### config.mk
export PLATFORM = ihp-sg13g2
export DESIGN_NAME = accel_tilt_leds
export DESIGN_NICKNAME = d
export VERILOG_FILES = /design/src/rtl/accel_tilt_leds.sv
export SDC_FILE = /design/constraint.sdc
export NUM_CORES = 1
export LEC_CHECK = 0
export ABC_AREA = 1
export BUFFER_PORTS_ARGS = -buffer_cell sg13g2_buf_1
export CORE_ASPECT_RATIO = 0.7
export CORE_MARGIN = 20
export CORE_UTILIZATION = 35
export CTS_CLUSTER_SIZE = 6
export DETAILED_ROUTE_END_ITERATION = 16
export GPL_TIMING_DRIVEN = 1
export HOLD_SLACK_MARGIN = 0.02
export SLEW_MARGIN = 5
export SYNTH_ARGS = -nofsm -noshare
export SYNTH_HDL_FRONTEND = slang
export SYNTH_SLANG_ARGS = --single-unit
### constraint.sdc
create_clock -name clk -period 3.08 [get_ports clk]
set_input_delay 0.924 -clock clk [delete_from_list [all_inputs] [get_ports clk]]
set_output_delay 0.924 -clock clk [all_outputs]
set_load 0.01 [all_outputs]
### src/rtl/accel_tilt_leds.sv
// Tilt-to-LED spirit level: boxcar-averages accel_x/accel_y captured every SAMPLE_PERIOD clocks and maps
// the filtered X onto 8 LEDs with hysteresis. Define ACCEL_TILT_BAR_EN for a bar display instead of one-hot.
module accel_tilt_leds #(
   parameter int SAMPLE_PERIOD = 250_000,
   parameter int AVG_LOG2      = 3,
   parameter int SCALE_SHIFT   = 6,
   parameter int HYST_COUNT    = 2
) (
   input  logic               clk,
   input  logic               rst,
   input  logic signed [15:0] accel_x,
   input  logic signed [15:0] accel_y,
   output logic signed [15:0] filt_x,
   output logic signed [15:0] filt_y,
   output logic               filt_valid,
   output logic [2:0]         led_idx,
   output logic [7:0]         led
);

   localparam int PW = (SAMPLE_PERIOD > 1) ? $clog2(SAMPLE_PERIOD) : 1;
   localparam int AW = 16 + AVG_LOG2;
   localparam int CW = AVG_LOG2 + 1;
   localparam int SW = $clog2(HYST_COUNT + 1);
   localparam logic [PW-1:0] PERIOD_LAST = PW'(SAMPLE_PERIOD - 1);
   localparam logic [CW-1:0] NSAMP_LAST  = CW'((1 << AVG_LOG2) - 1);
   localparam logic [SW-1:0] HYST_LIM    = SW'(HYST_COUNT);

   typedef enum logic [1:0] {
      ST_SAMPLE = 2'd0,
      ST_AVG    = 2'd1,
      ST_MAP    = 2'd2
   } state_t;

   state_t               r_state;
   logic [PW-1:0]        r_period;
   logic [CW-1:0]        r_nsamp;
   logic signed [AW-1:0] r_acc_x;
   logic signed [AW-1:0] r_acc_y;
   logic signed [15:0]   r_filt_x;
   logic signed [15:0]   r_filt_y;
   logic                 r_filt_valid;
   logic [2:0]           r_led_idx;
   logic [7:0]           r_led;
   logic [2:0]           r_pend;
   logic [SW-1:0]        r_streak;

   logic                 w_tick;
   logic                 w_capture;
   logic                 w_last;
   logic signed [AW-1:0] w_ext_x;
   logic signed [AW-1:0] w_ext_y;
   logic signed [15:0]   w_q;
   logic [2:0]           w_cand;
   logic [2:0]           w_pend_n;
   logic [SW-1:0]        w_streak_n;
   logic                 w_move;

   // LED image for a bin index; both builds show 8'b0001_0000 for the centre bin 4.
   function automatic logic [7:0] f_led_pattern(input logic [2:0] idx);
      logic [7:0] v;
      v = 8'd0;
`ifdef ACCEL_TILT_BAR_EN
      for (int i = 0; i < 8; i++) begin
         if (idx >= 3'd4) begin
            v[i] = (i >= 4) && (i <= int'(idx));
         end else begin
            v[i] = (i >= int'(idx)) && (i <= 3);
         end
      end
`else
      v = 8'd1 << idx;
`endif
      return v;
   endfunction

   assign w_tick    = (r_period == PERIOD_LAST);
   assign w_capture = w_tick && (r_state != ST_AVG);
   assign w_last    = (r_nsamp == NSAMP_LAST);
   assign w_ext_x   = AW'(accel_x);
   assign w_ext_y   = AW'(accel_y);

   // Free-running capture timebase, independent of the FSM state.
   always_ff @(posedge clk) begin
      if (rst) begin
         r_period <= PW'(0);
      end else if (w_tick) begin
         r_period <= PW'(0);
      end else begin
         r_period <= r_period + PW'(1);
      end
   end

   // Accumulators: a capture landing in ST_MAP starts the next set, so the cadence holds for short periods.
   always_ff @(posedge clk) begin
      if (rst) begin
         r_acc_x <= AW'(0);
         r_acc_y <= AW'(0);
         r_nsamp <= CW'(0);
      end else if (r_state == ST_AVG) begin
         r_acc_x <= AW'(0);
         r_acc_y <= AW'(0);
         r_nsamp <= CW'(0);
      end else if (w_capture) begin
         r_acc_x <= r_acc_x + w_ext_x;
         r_acc_y <= r_acc_y + w_ext_y;
         r_nsamp <= r_nsamp + CW'(1);
      end
   end

   // Candidate bin: floor-shift of filtered X clamped to -4..+3, offset to 0..7.
   always_comb begin
      w_q = r_filt_x >>> SCALE_SHIFT;
      if (w_q > 16'sd3) begin
         w_cand = 3'd7;
      end else if (w_q < -16'sd4) begin
         w_cand = 3'd0;
      end else begin
         w_cand = 3'(w_q + 16'sd4);
      end
   end

   // Hysteresis bookkeeping for the candidate against the displayed bin.
   always_comb begin
      w_pend_n   = r_pend;
      w_streak_n = SW'(0);
      if (w_cand == r_led_idx) begin
         w_pend_n   = r_pend;
         w_streak_n = SW'(0);
      end else if (w_cand == r_pend) begin
         w_pend_n   = r_pend;
         w_streak_n = r_streak + SW'(1);
      end else begin
         w_pend_n   = w_cand;
         w_streak_n = SW'(1);
      end
   end

   assign w_move = (w_cand != r_led_idx) && (w_streak_n >= HYST_LIM);

   // Control FSM with registered filter and LED outputs.
   always_ff @(posedge clk) begin
      if (rst) begin
         r_state      <= ST_SAMPLE;
         r_filt_x     <= 16'sd0;
         r_filt_y     <= 16'sd0;
         r_filt_valid <= 1'b0;
         r_led_idx    <= 3'd4;
         r_led        <= 8'b0001_0000;
         r_pend       <= 3'd0;
         r_streak     <= SW'(0);
      end else begin
         r_filt_valid <= 1'b0;
         case (r_state)
            ST_SAMPLE: begin
               if (w_capture && w_last) begin
                  r_state <= ST_AVG;
               end
            end
            ST_AVG: begin
               r_filt_x     <= 16'(r_acc_x >>> AVG_LOG2);
               r_filt_y     <= 16'(r_acc_y >>> AVG_LOG2);
               r_filt_valid <= 1'b1;
               r_state      <= ST_MAP;
            end
            ST_MAP: begin
               r_pend <= w_pend_n;
               if (w_move) begin
                  r_led_idx <= w_cand;
                  r_led     <= f_led_pattern(w_cand);
                  r_streak  <= SW'(0);
               end else begin
                  r_streak  <= w_streak_n;
               end
               r_state <= (w_capture && w_last) ? ST_AVG : ST_SAMPLE;
            end
            default: begin
               r_state <= ST_SAMPLE;
            end
         endcase
      end
   end

   assign filt_x     = r_filt_x;
   assign filt_y     = r_filt_y;
   assign filt_valid = r_filt_valid;
   assign led_idx    = r_led_idx;
   assign led        = r_led;

endmodule

# [Word level (Yosys, flattened, before mapping)]
# Cells that the tools add are included.
[op_classes] addsub=6 magnitude_cmp=3 eq_ne=9 shifts=1 mux=9 bitwise=2 reduce_logical=8
[ops] operator="adder 19 x 16 -> 19 bit" count=2
[ops] operator="adder 18 x 1 -> 18 bit (second input constant)" count=1
[ops] operator="equality test 18 bit (second input constant)" count=1
[ops] operator="greater-than comparator 10 x 3 -> 1 bit (second input constant)" count=1
[ops] operator="< comparator 10 x 3 -> 1 bit (second input constant)" count=1
[ops] operator="2-to-1 mux 2 bit" count=4
[ops] operator="<< shifter 1 x 3 -> 8 bit (first input constant)" count=1
[ops] operator="equality test 3 bit" count=2
[ops] operator="2-to-1 mux 3 bit" count=2
[ops] operator="one-hot mux 2 bit (3 select lines)" count=1
[ops] operator="adder 4 x 1 -> 4 bit (second input constant)" count=1
[ops] operator="equality test 4 x 3 -> 1 bit (second input constant)" count=1
[ops] operator="OR reduction 2 bit" count=2
[ops] operator="adder 3 bit (second input constant)" count=1
[ops] operator="logical AND 1 bit" count=3
[ops] operator="!= test 3 bit" count=1
[ops] operator="AND reduction 3 bit" count=1
[ops] operator="adder 2 x 1 -> 2 bit (second input constant)" count=1
[ops] operator="equality test 2 x 1 -> 1 bit (second input constant)" count=1
[ops] operator="equality test 2 bit (second input constant)" count=1
[ops] operator="greater-or-equal comparator 2 bit (second input constant)" count=1
[ops] operator="logical NOT 2 bit" count=1
[ops] operator="2-to-1 mux 1 bit" count=2
[ops] operator="!= test 2 x 1 -> 1 bit (second input constant)" count=1
[ops] operator="other kinds (3)" count=4
[totals] register_bits=111 input_bits=34 elab_cells=50

# [Logic depth before layout (Yosys ltp)]
# Gate-level depths: netlist of the first run.
[logic_depth] ltp_word=9 depth_mapped=24 mapped_depth_nobuf=24

# [Least setup slack after synthesis of the first run]
# OpenSTA, ideal clock, no wires.
[synth_timing] path_type="input to register" startpoint="input port accel_y[0]" endpoint="register r_acc_y[17]" setup_ps=119 arrival_time_ps=2342 slack_ps=619 cell_stages=23 path_buffers=0 cell_sequence="nand2_2 -> o21ai_1 -> nand2_2 -> nand2_2 -> nand2_2 -> nand2_2 -> nand2_2 -> nand2_2 -> nand2_2 -> nand2_2 -> nand2_2 -> o21ai_1 -> nand2_2 -> nand2b_2 -> nand3_1 -> nand2b_2 -> nand3_1 -> nand2_2 -> nand2_2 -> nand2_2 -> nand3_1 -> nand2_1 -> nor2b_2"
[synth_between] elab_chain_len=1
[synth_lines] item="start, declared" line_no="12" rtl="input logic signed [15:0] accel_y,"
[synth_lines] item="adder 19 x 16 -> 19 bit" line_no="105" rtl="r_acc_y <= r_acc_y + w_ext_y;"
[synth_lines] item="end signal, assigned" line_no="105"
[synth_lines] item="end, declared" line_no="38" rtl="logic signed [AW-1:0] r_acc_y;"
# Every way passes these cells.
# A chain may end at the register's enable or synchronous reset.

# [Worst setup path in the final report of the first run]
[layout_timing] startpoint="input port accel_y[0]" endpoint="register r_acc_y[18]"
# The elaborated chain is that of the path after synthesis.

==> results.yml, run 1 <==
worst_setup_path:
  critPathTopFamily: "simple AND/OR/NAND/NOR gates"
  path_max_fanout: 3
  startpoint_type: "primary input"
  cp-end-kind: "flip-flop"
  r2r-start: "r_acc_y[0]$_SDFFE_PP0P_"
  cp.required_ns: 3.26
  ff2ff_setup_slack_ns: 1.15
  cp_common_cell: "nand2_2"
  rr_endpoint: "r_acc_y[18]$_SDFFE_PP0P_"
  worst-path-stages: 25
  cp_slowest_stage_delay_ns: 0.17
  path_class: "primary input to flip-flop"
  cp_slowest_cell: "o21ai_1"
  critPathBufInv: 1
  arrival_ns: 2.62
  startpoint: "accel_y[0]"
  r2r_cells: 24
place:
  io_buffer_count: 77
  pre_cts_ws_ns: 0.3480
  place_congestion: 0.5172
  place_area_mm2: 0.01258
  hpwl_um: 16000
sta:
  slew_headroom: 0.7885
  finalCritPeriodShare: 0.7937
  min_period_ns: 2.445
  hold_viol_final: 0
  fin_setup_tns_ns: 0
  fin_worst_skew_ns: 0.01160
  holdWs_ns: 0.2765
  drv_fanout: 1
  rsz0062_at_grt: "no"
  worst_slack_ns: 0.6353
  setup_viol: 0
  max_freq_mhz: 409.0
  drv_slew: 0
  worstMarginPinSlew_ns: 0.5303
yosys:
  synth_area_leaders: "dfrbpq_1, nand2_1, o21ai_1"
  ys_ff_latch: 110
  ys_seq_area_frac: 0.4813
  synthDistinctLibCells: 34
  yosys.area.top_type: "dfrbpq_1"
  synth-main-ff-cell: "dfrbpq_1"
  postSynthCellCount: 764
  syn_area_per_cell_um2: 14.66
  synth_area_mm2: 0.01120
  netlist.area_leader.share: 0.4813
  yosys_warnings: 1
pwr:
  power.switching_w: 0.0004799
  p_comb_frac: 0.029
  seqPwrFrac: 0.600
  ir_drop_uv: 4462
  power.internal_w: 0.002742
  pwr-share-clk: 0.371
  leakage_nw: 1137
  p_total_w: 0.003223
  power_density_mw_per_mm2: 241.6
  p_sw_frac: 0.1489
min_path:
  hold-path-cell-count: 1
  hold_end: "r_period[0]$_SDFF_PP0_"
  hold_path.class: "flip-flop to flip-flop"
  hold_path_startpoint: "r_period[0]$_SDFF_PP0_"
route:
  wl_per_cell_um: 20.23
  ant_nets: 0
  route.detailed.drc: 0
  wl_um: 19810
  dr.pass1.iters: 4
  drt_iter0_drc: 148
  viasPerCell: 5.133
  vias: 5025
cts:
  ctsHtreeMaxLevel: 4
  root_buffer: "buf_8"
  cts.clk_slew.worst_paths_ns: 0.03
  tritoncts: "done"
  cts_sinks: 110
  cts_setup_buffers: 0
  numCtsBuffers: 17
  cts_max_path_buffers: 2
  ctsResizeCount: 0
  postCtsHoldBufs: 0
  clk_latency_ns: 0.30
cells_and_area:
  fin_area_mm2: 0.01334
  final_layout_size_suffix_gt1_frac: 0.1226
  area_growth_syn_to_layout_pct: 19.17
  mostFrequentLayoutCell: "nand2_1"
  fin_nets: 1013
  layout_common_cells: "nand2_1, buf_1, dfrbpq_1, tiehi, o21ai_1"
  num_antenna_cells: 0
  nFillCells: 1918
floorplan:
  row_count: 38
  start_util: 0.3649
  die-area_mm2: 0.04813
  fp.coreArea_mm2: 0.03068
  taps: 0
  ioPinCount: 78
  fp.dieW_um: 253.8
  die_h_um: 189.6
grt:
  grt_pass1_wl_um: 33120
  grtUsageTotal: 0.05767
  overflow: 0
  grt_start_max_net_pins: 17
  antenna_found_initial: 0
  grt_pass1_vias: 5423
status:
  status: "finished, violations left"
  violations: "fanout limit"
job:
  maxCapViolations: 0
-- power by group through the flow --
stage                     Combinational [W]  Clock, W  Sequential (W)
after CTS                         0.0000936   0.00122         0.00193
after global routing               0.000109   0.00127         0.00193
final                             0.0000949   0.00120         0.00193
after global placement            0.0000935         0         0.00195
after floorplan                   0.0000672         0         0.00195
after detailed placement          0.0000933         0         0.00195
-- layer usage --
layer | GRT usage | wire [um]
Metal3 | 0.1098 | 10380
Metal5 | 0 | 0
Metal4 | 0 | 166
Metal2 | 0.1216 | 9260
-- state kept, by name (all words and copies together), names as in the netlist --
register / flops
r_pend: 3
filt_valid: 1
led_idx: 3
r_state: 2
filt_x: 16
r_period: 18
r_streak: 1
r_acc_y: 19
r_nsamp: 4
filt_y: 16
r_acc_x: 19
led: 8
-- through the flow --
stage	instances	utilization
final	979	0.4349
after global routing	979	0.4349
after CTS	979	0.4349
after detailed placement	960	0.4101
after global placement	960	0.4101
after floorplan	873	-
-- kinds of logic (layout without fill, tap and decap cells) --
logic type / Yosys count / in the layout / synth area share
AOI/OAI and AO/OA: 148 / 148 / 0.1222
xor gates and xnor gates: 41 / 41 / 0.05315
buffers and inverters: 120 / 226 / 0.07098
DFF: 110 / 110 / 0.4813
other: 1 / 110 / 0.0006482
and+or+nand+nor: 344 / 344 / 0.2718
-- worst reg2reg max path: stages, from the launching register on --
cell	delay, ns
dfrbpq_1	0.19
nand2_2	0.08
o21ai_1	0.17
nand2_2	0.07
nand2_2	0.05
nand2_2	0.05
nand2_2	0.05
nand2_2	0.05
nand2_2	0.04
nand3_1	0.11
nand2_2	0.05
nand3_1	0.09
nand2_2	0.06
nand2_2	0.05
nand2_2	0.04
nand3_1	0.11
nand2_2	0.06
nand3_1	0.11
nand2_2	0.06
nand2_2	0.06
nand2_2	0.04
nand3_1	0.08
nand2_1	0.06
nand2_2	0.05
nor2b_2	0.04
-- cell usage after synthesis (2+ instances only) --
| library cell | instances |
|---|---|
| nor2_2 | 6 |
| nand3_1 | 21 |
| and2_1 | 3 |
| buf_2 | 2 |
| nand4_1 | 5 |
| nand2b_2 | 5 |
| xor2_1 | 19 |
| inv_2 | 13 |
| nand2b_1 | 12 |
| nor2_1 | 51 |
| nand2_1 | 126 |
| or2_1 | 11 |
| nor3_1 | 22 |
| nand2_2 | 56 |
| a221oi_1 | 3 |
| buf_1 | 20 |
| inv_1 | 76 |
| nor4_1 | 3 |
| dfrbpq_1 | 110 |
| or2_2 | 2 |
| xnor2_1 | 22 |
| o21ai_1 | 81 |
| a21oi_1 | 62 |
| buf_8 | 2 |
| nor3_2 | 7 |
| nor2b_2 | 4 |
| nor2b_1 | 7 |
| inv_4 | 7 |
-- cell type report --
type	instances	area (um^2)	share of cell area
clock buffer	17	749.3	0.05616
clock inverter	2	10.89	0.0008159
inverter	96	584.2	0.04379
multi-input combinational	533	5006	0.3752
sequential	110	5389	0.4039
tie	110	798.3	0.05983
timing repair buffer	111	805.6	0.06038
-- how the worst max path moves through the flow --
| stage | to |
|---|---|
| floorplan | r_acc_y[17]$_SDFFE_PP0P_ |
| global placement | r_acc_y[18]$_SDFFE_PP0P_ |
| detailed placement | r_acc_y[18]$_SDFFE_PP0P_ |
| CTS | r_acc_y[18]$_SDFFE_PP0P_ |
| global route | r_acc_x[18]$_SDFFE_PP0P_ |
| finish | r_acc_y[18]$_SDFFE_PP0P_ |
Note: power is estimated with default switching activity, not from simulation.
==> run 2, diff against run 1 <==
- clock period: 3.08 -> 2.44 ns (I/O delays scaled with it)
==> run 2 against run 1 <==
  * The flow still finishes with violations (fanout limit)
  * Routed wire length shrank 0.25%
  * Sequential share of layout area is 0.14 points lower
  * Non-clock buffer count grew 6
  * First-iteration DRC count increased by 6.1%
  * Register-to-register slack worse by 0.62 ns
  * Sequential power is 26% higher
  * Power is 26% higher
  * Critical path depth unchanged
  * Clock skew shrank 0.0061 ns
  * Largest cell class unchanged
  * Highest routed layer unchanged
==> results.yml, run 2 (same netlist as run 1, synthesis figures left out) <==
route:
  ant_nets: 0
  top_layer: "Metal4"
  wl_um: 19760
  drt_iter0_drc: 157
  wl_metal2_um: 9521
  wl_per_cell_um: 20.06
  vias: 4954
  wl_metal4_um: 294
  viasPerCell: 5.029
  route.detailed.drc: 0
  dr.pass1.iters: 4
  wl_metal3_um: 9939
cells_and_area:
  fin_nets: 1019
  nFillCells: 1906
  mostFrequentLayoutCell: "nand2_1"
  seqCellArea_mm2: 0.005389
  multi_input_area_mm2: 0.005006
  area_growth_syn_to_layout_pct: 19.59
  num_antenna_cells: 0
  final_layout_size_suffix_gt1_frac: 0.1239
  biggestRegsByFlops: "r_acc_x (19), r_acc_y (19), r_period (18)"
  layout_common_cells: "nand2_1, buf_1, dfrbpq_1, tiehi, o21ai_1"
  instances_no_fill: 985
cts:
  cts_max_path_buffers: 2
  numCtsBuffers: 17
  root_buffer: "buf_8"
  tritoncts: "done"
  ctsResizeCount: 0
  clk_latency_ns: 0.30
  ctsHtreeMaxLevel: 4
  postCtsHoldBufs: 0
  cts.clk_slew.worst_paths_ns: 0.03
  cts_setup_buffers: 0
  cts_sinks: 110
sta:
  fin_setup_tns_ns: 0
  max_freq_mhz: 459.2
  fin_worst_skew_ns: 0.005523
  worst_slack_ns: 0.2623
  worstMarginPinSlew_ns: 0.2394
  hold_viol_final: 0
  setup_viol: 0
  drv_slew: 0
  slew_headroom: 0.9045
  min_period_ns: 2.178
  rsz0062_at_grt: "no"
  finalCritPeriodShare: 0.8925
  drv_fanout: 1
pwr:
  p_sw_frac: 0.1472
  power.switching_w: 0.0005975
  seqPwrFrac: 0.601
  power.internal_w: 0.003461
  pwr-share-clk: 0.369
  ir_drop_uv: 7712
  leakage_nw: 1137
  power_density_mw_per_mm2: 303.2
  p_comb_frac: 0.030
worst_setup_path:
  cp.required_ns: 2.62
  worst-path-stages: 25
  startpoint: "accel_y[0]"
  startpoint_type: "primary input"
  cp-endpoint: "r_acc_y[18]$_SDFFE_PP0P_"
  ff2ff_setup_slack_ns: 0.53
  cp_slowest_cell: "o21ai_1"
  rr_endpoint: "led[6]$_SDFFE_PP0P_"
  r2r_cells: 15
  cp_slowest_stage_delay_ns: 0.13
  arrival_ns: 2.36
  critPathBufInv: 1
  path_class: "primary input to flip-flop"
  critPathTopFamily: "simple AND/OR/NAND/NOR gates"
  cp_common_cell: "nand2_2"
  r2r-start: "filt_x[11]$_SDFFE_PP0P_"
  cp-end-kind: "flip-flop"
  path_max_fanout: 3
status:
  status: "finished, violations left"
  violations: "fanout limit"
floorplan:
  fp.coreArea_mm2: 0.03068
  ioPinCount: 78
  die-area_mm2: 0.04813
  die_h_um: 189.6
  start_util: 0.3649
  row_count: 38
  taps: 0
  fp.dieW_um: 253.8
job:
  maxCapViolations: 0
grt:
  overflow: 0
  antenna_found_initial: 0
  grt_pass1_wl_um: 32350
  grt_start_max_net_pins: 17
  grt_pass1_vias: 5364
  grtUsageTotal: 0.05660
place:
  io_buffer_count: 77
  dp_cells: 966
  pre_cts_ws_ns: -0.03084
  hpwl_um: 15880
  place_congestion: 0.5161
min_path:
  hold_path.class: "flip-flop to flip-flop"
run 2: cell types whose count changed in the layout (fill, tap and decap cells not counted):
cell / before / now
buf_1: 111 / 115
buf_2: 0 / 2
run 2: metal layers:
metal | global-route usage | vias up
Metal1 | - | 2856
Metal2 | 0.1227 | 2067
Metal3 | 0.1042 | 31
Metal4 | 0.001268 | 0
Metal5 | 0 | -
run 2: power by group through the flow:
stage	sequential [W]	clock [W]	combinational, W
after CTS	0.00244	0.00154	0.000119
after global routing	0.00244	0.00160	0.000139
final	0.00244	0.00150	0.000121
after global placement	0.00246	0	0.000117
after detailed placement	0.00246	0	0.000118
after floorplan	0.00246	0	0.0000848
run 2: how the worst min path moves through the flow:
stage	from	endpoint	slack, ns	depth (start not counted)
after detailed placement	r_period[0]$_SDFF_PP0_	r_period[0]$_SDFF_PP0_	0.27	1
after floorplan	r_period[0]$_SDFF_PP0_	r_period[0]$_SDFF_PP0_	0.25	1
final	r_period[0]$_SDFF_PP0_	r_period[0]$_SDFF_PP0_	0.28	1
after global routing	r_period[0]$_SDFF_PP0_	r_period[0]$_SDFF_PP0_	0.30	1
after global placement	r_period[0]$_SDFF_PP0_	r_period[0]$_SDFF_PP0_	0.27	1
after CTS	r_period[0]$_SDFF_PP0_	r_period[0]$_SDFF_PP0_	0.28	1
run 2: per-stage QoR:
stage               hold WS, ns  power, W  area, um^2    util
floorplan                0.2529  0.002548       11990       -
global placement         0.2695  0.002581       12630  0.4117
detailed placement       0.2750  0.002582       12630  0.4117
CTS                      0.2826  0.004103       13390  0.4364
global route             0.3002  0.004180       13390  0.4364
finish                   0.2755  0.004060       13390  0.4364
run 2: cell type report:
cell class / count / share of cell area
clock buffers: 17 / 0.05596
clock inverters: 2 / 0.0008130
inverters: 96 / 0.04363
multi-input cells: 533 / 0.3738
flip-flops and latches: 110 / 0.4024
tie cells: 110 / 0.05962
repair buffers: 117 / 0.06369
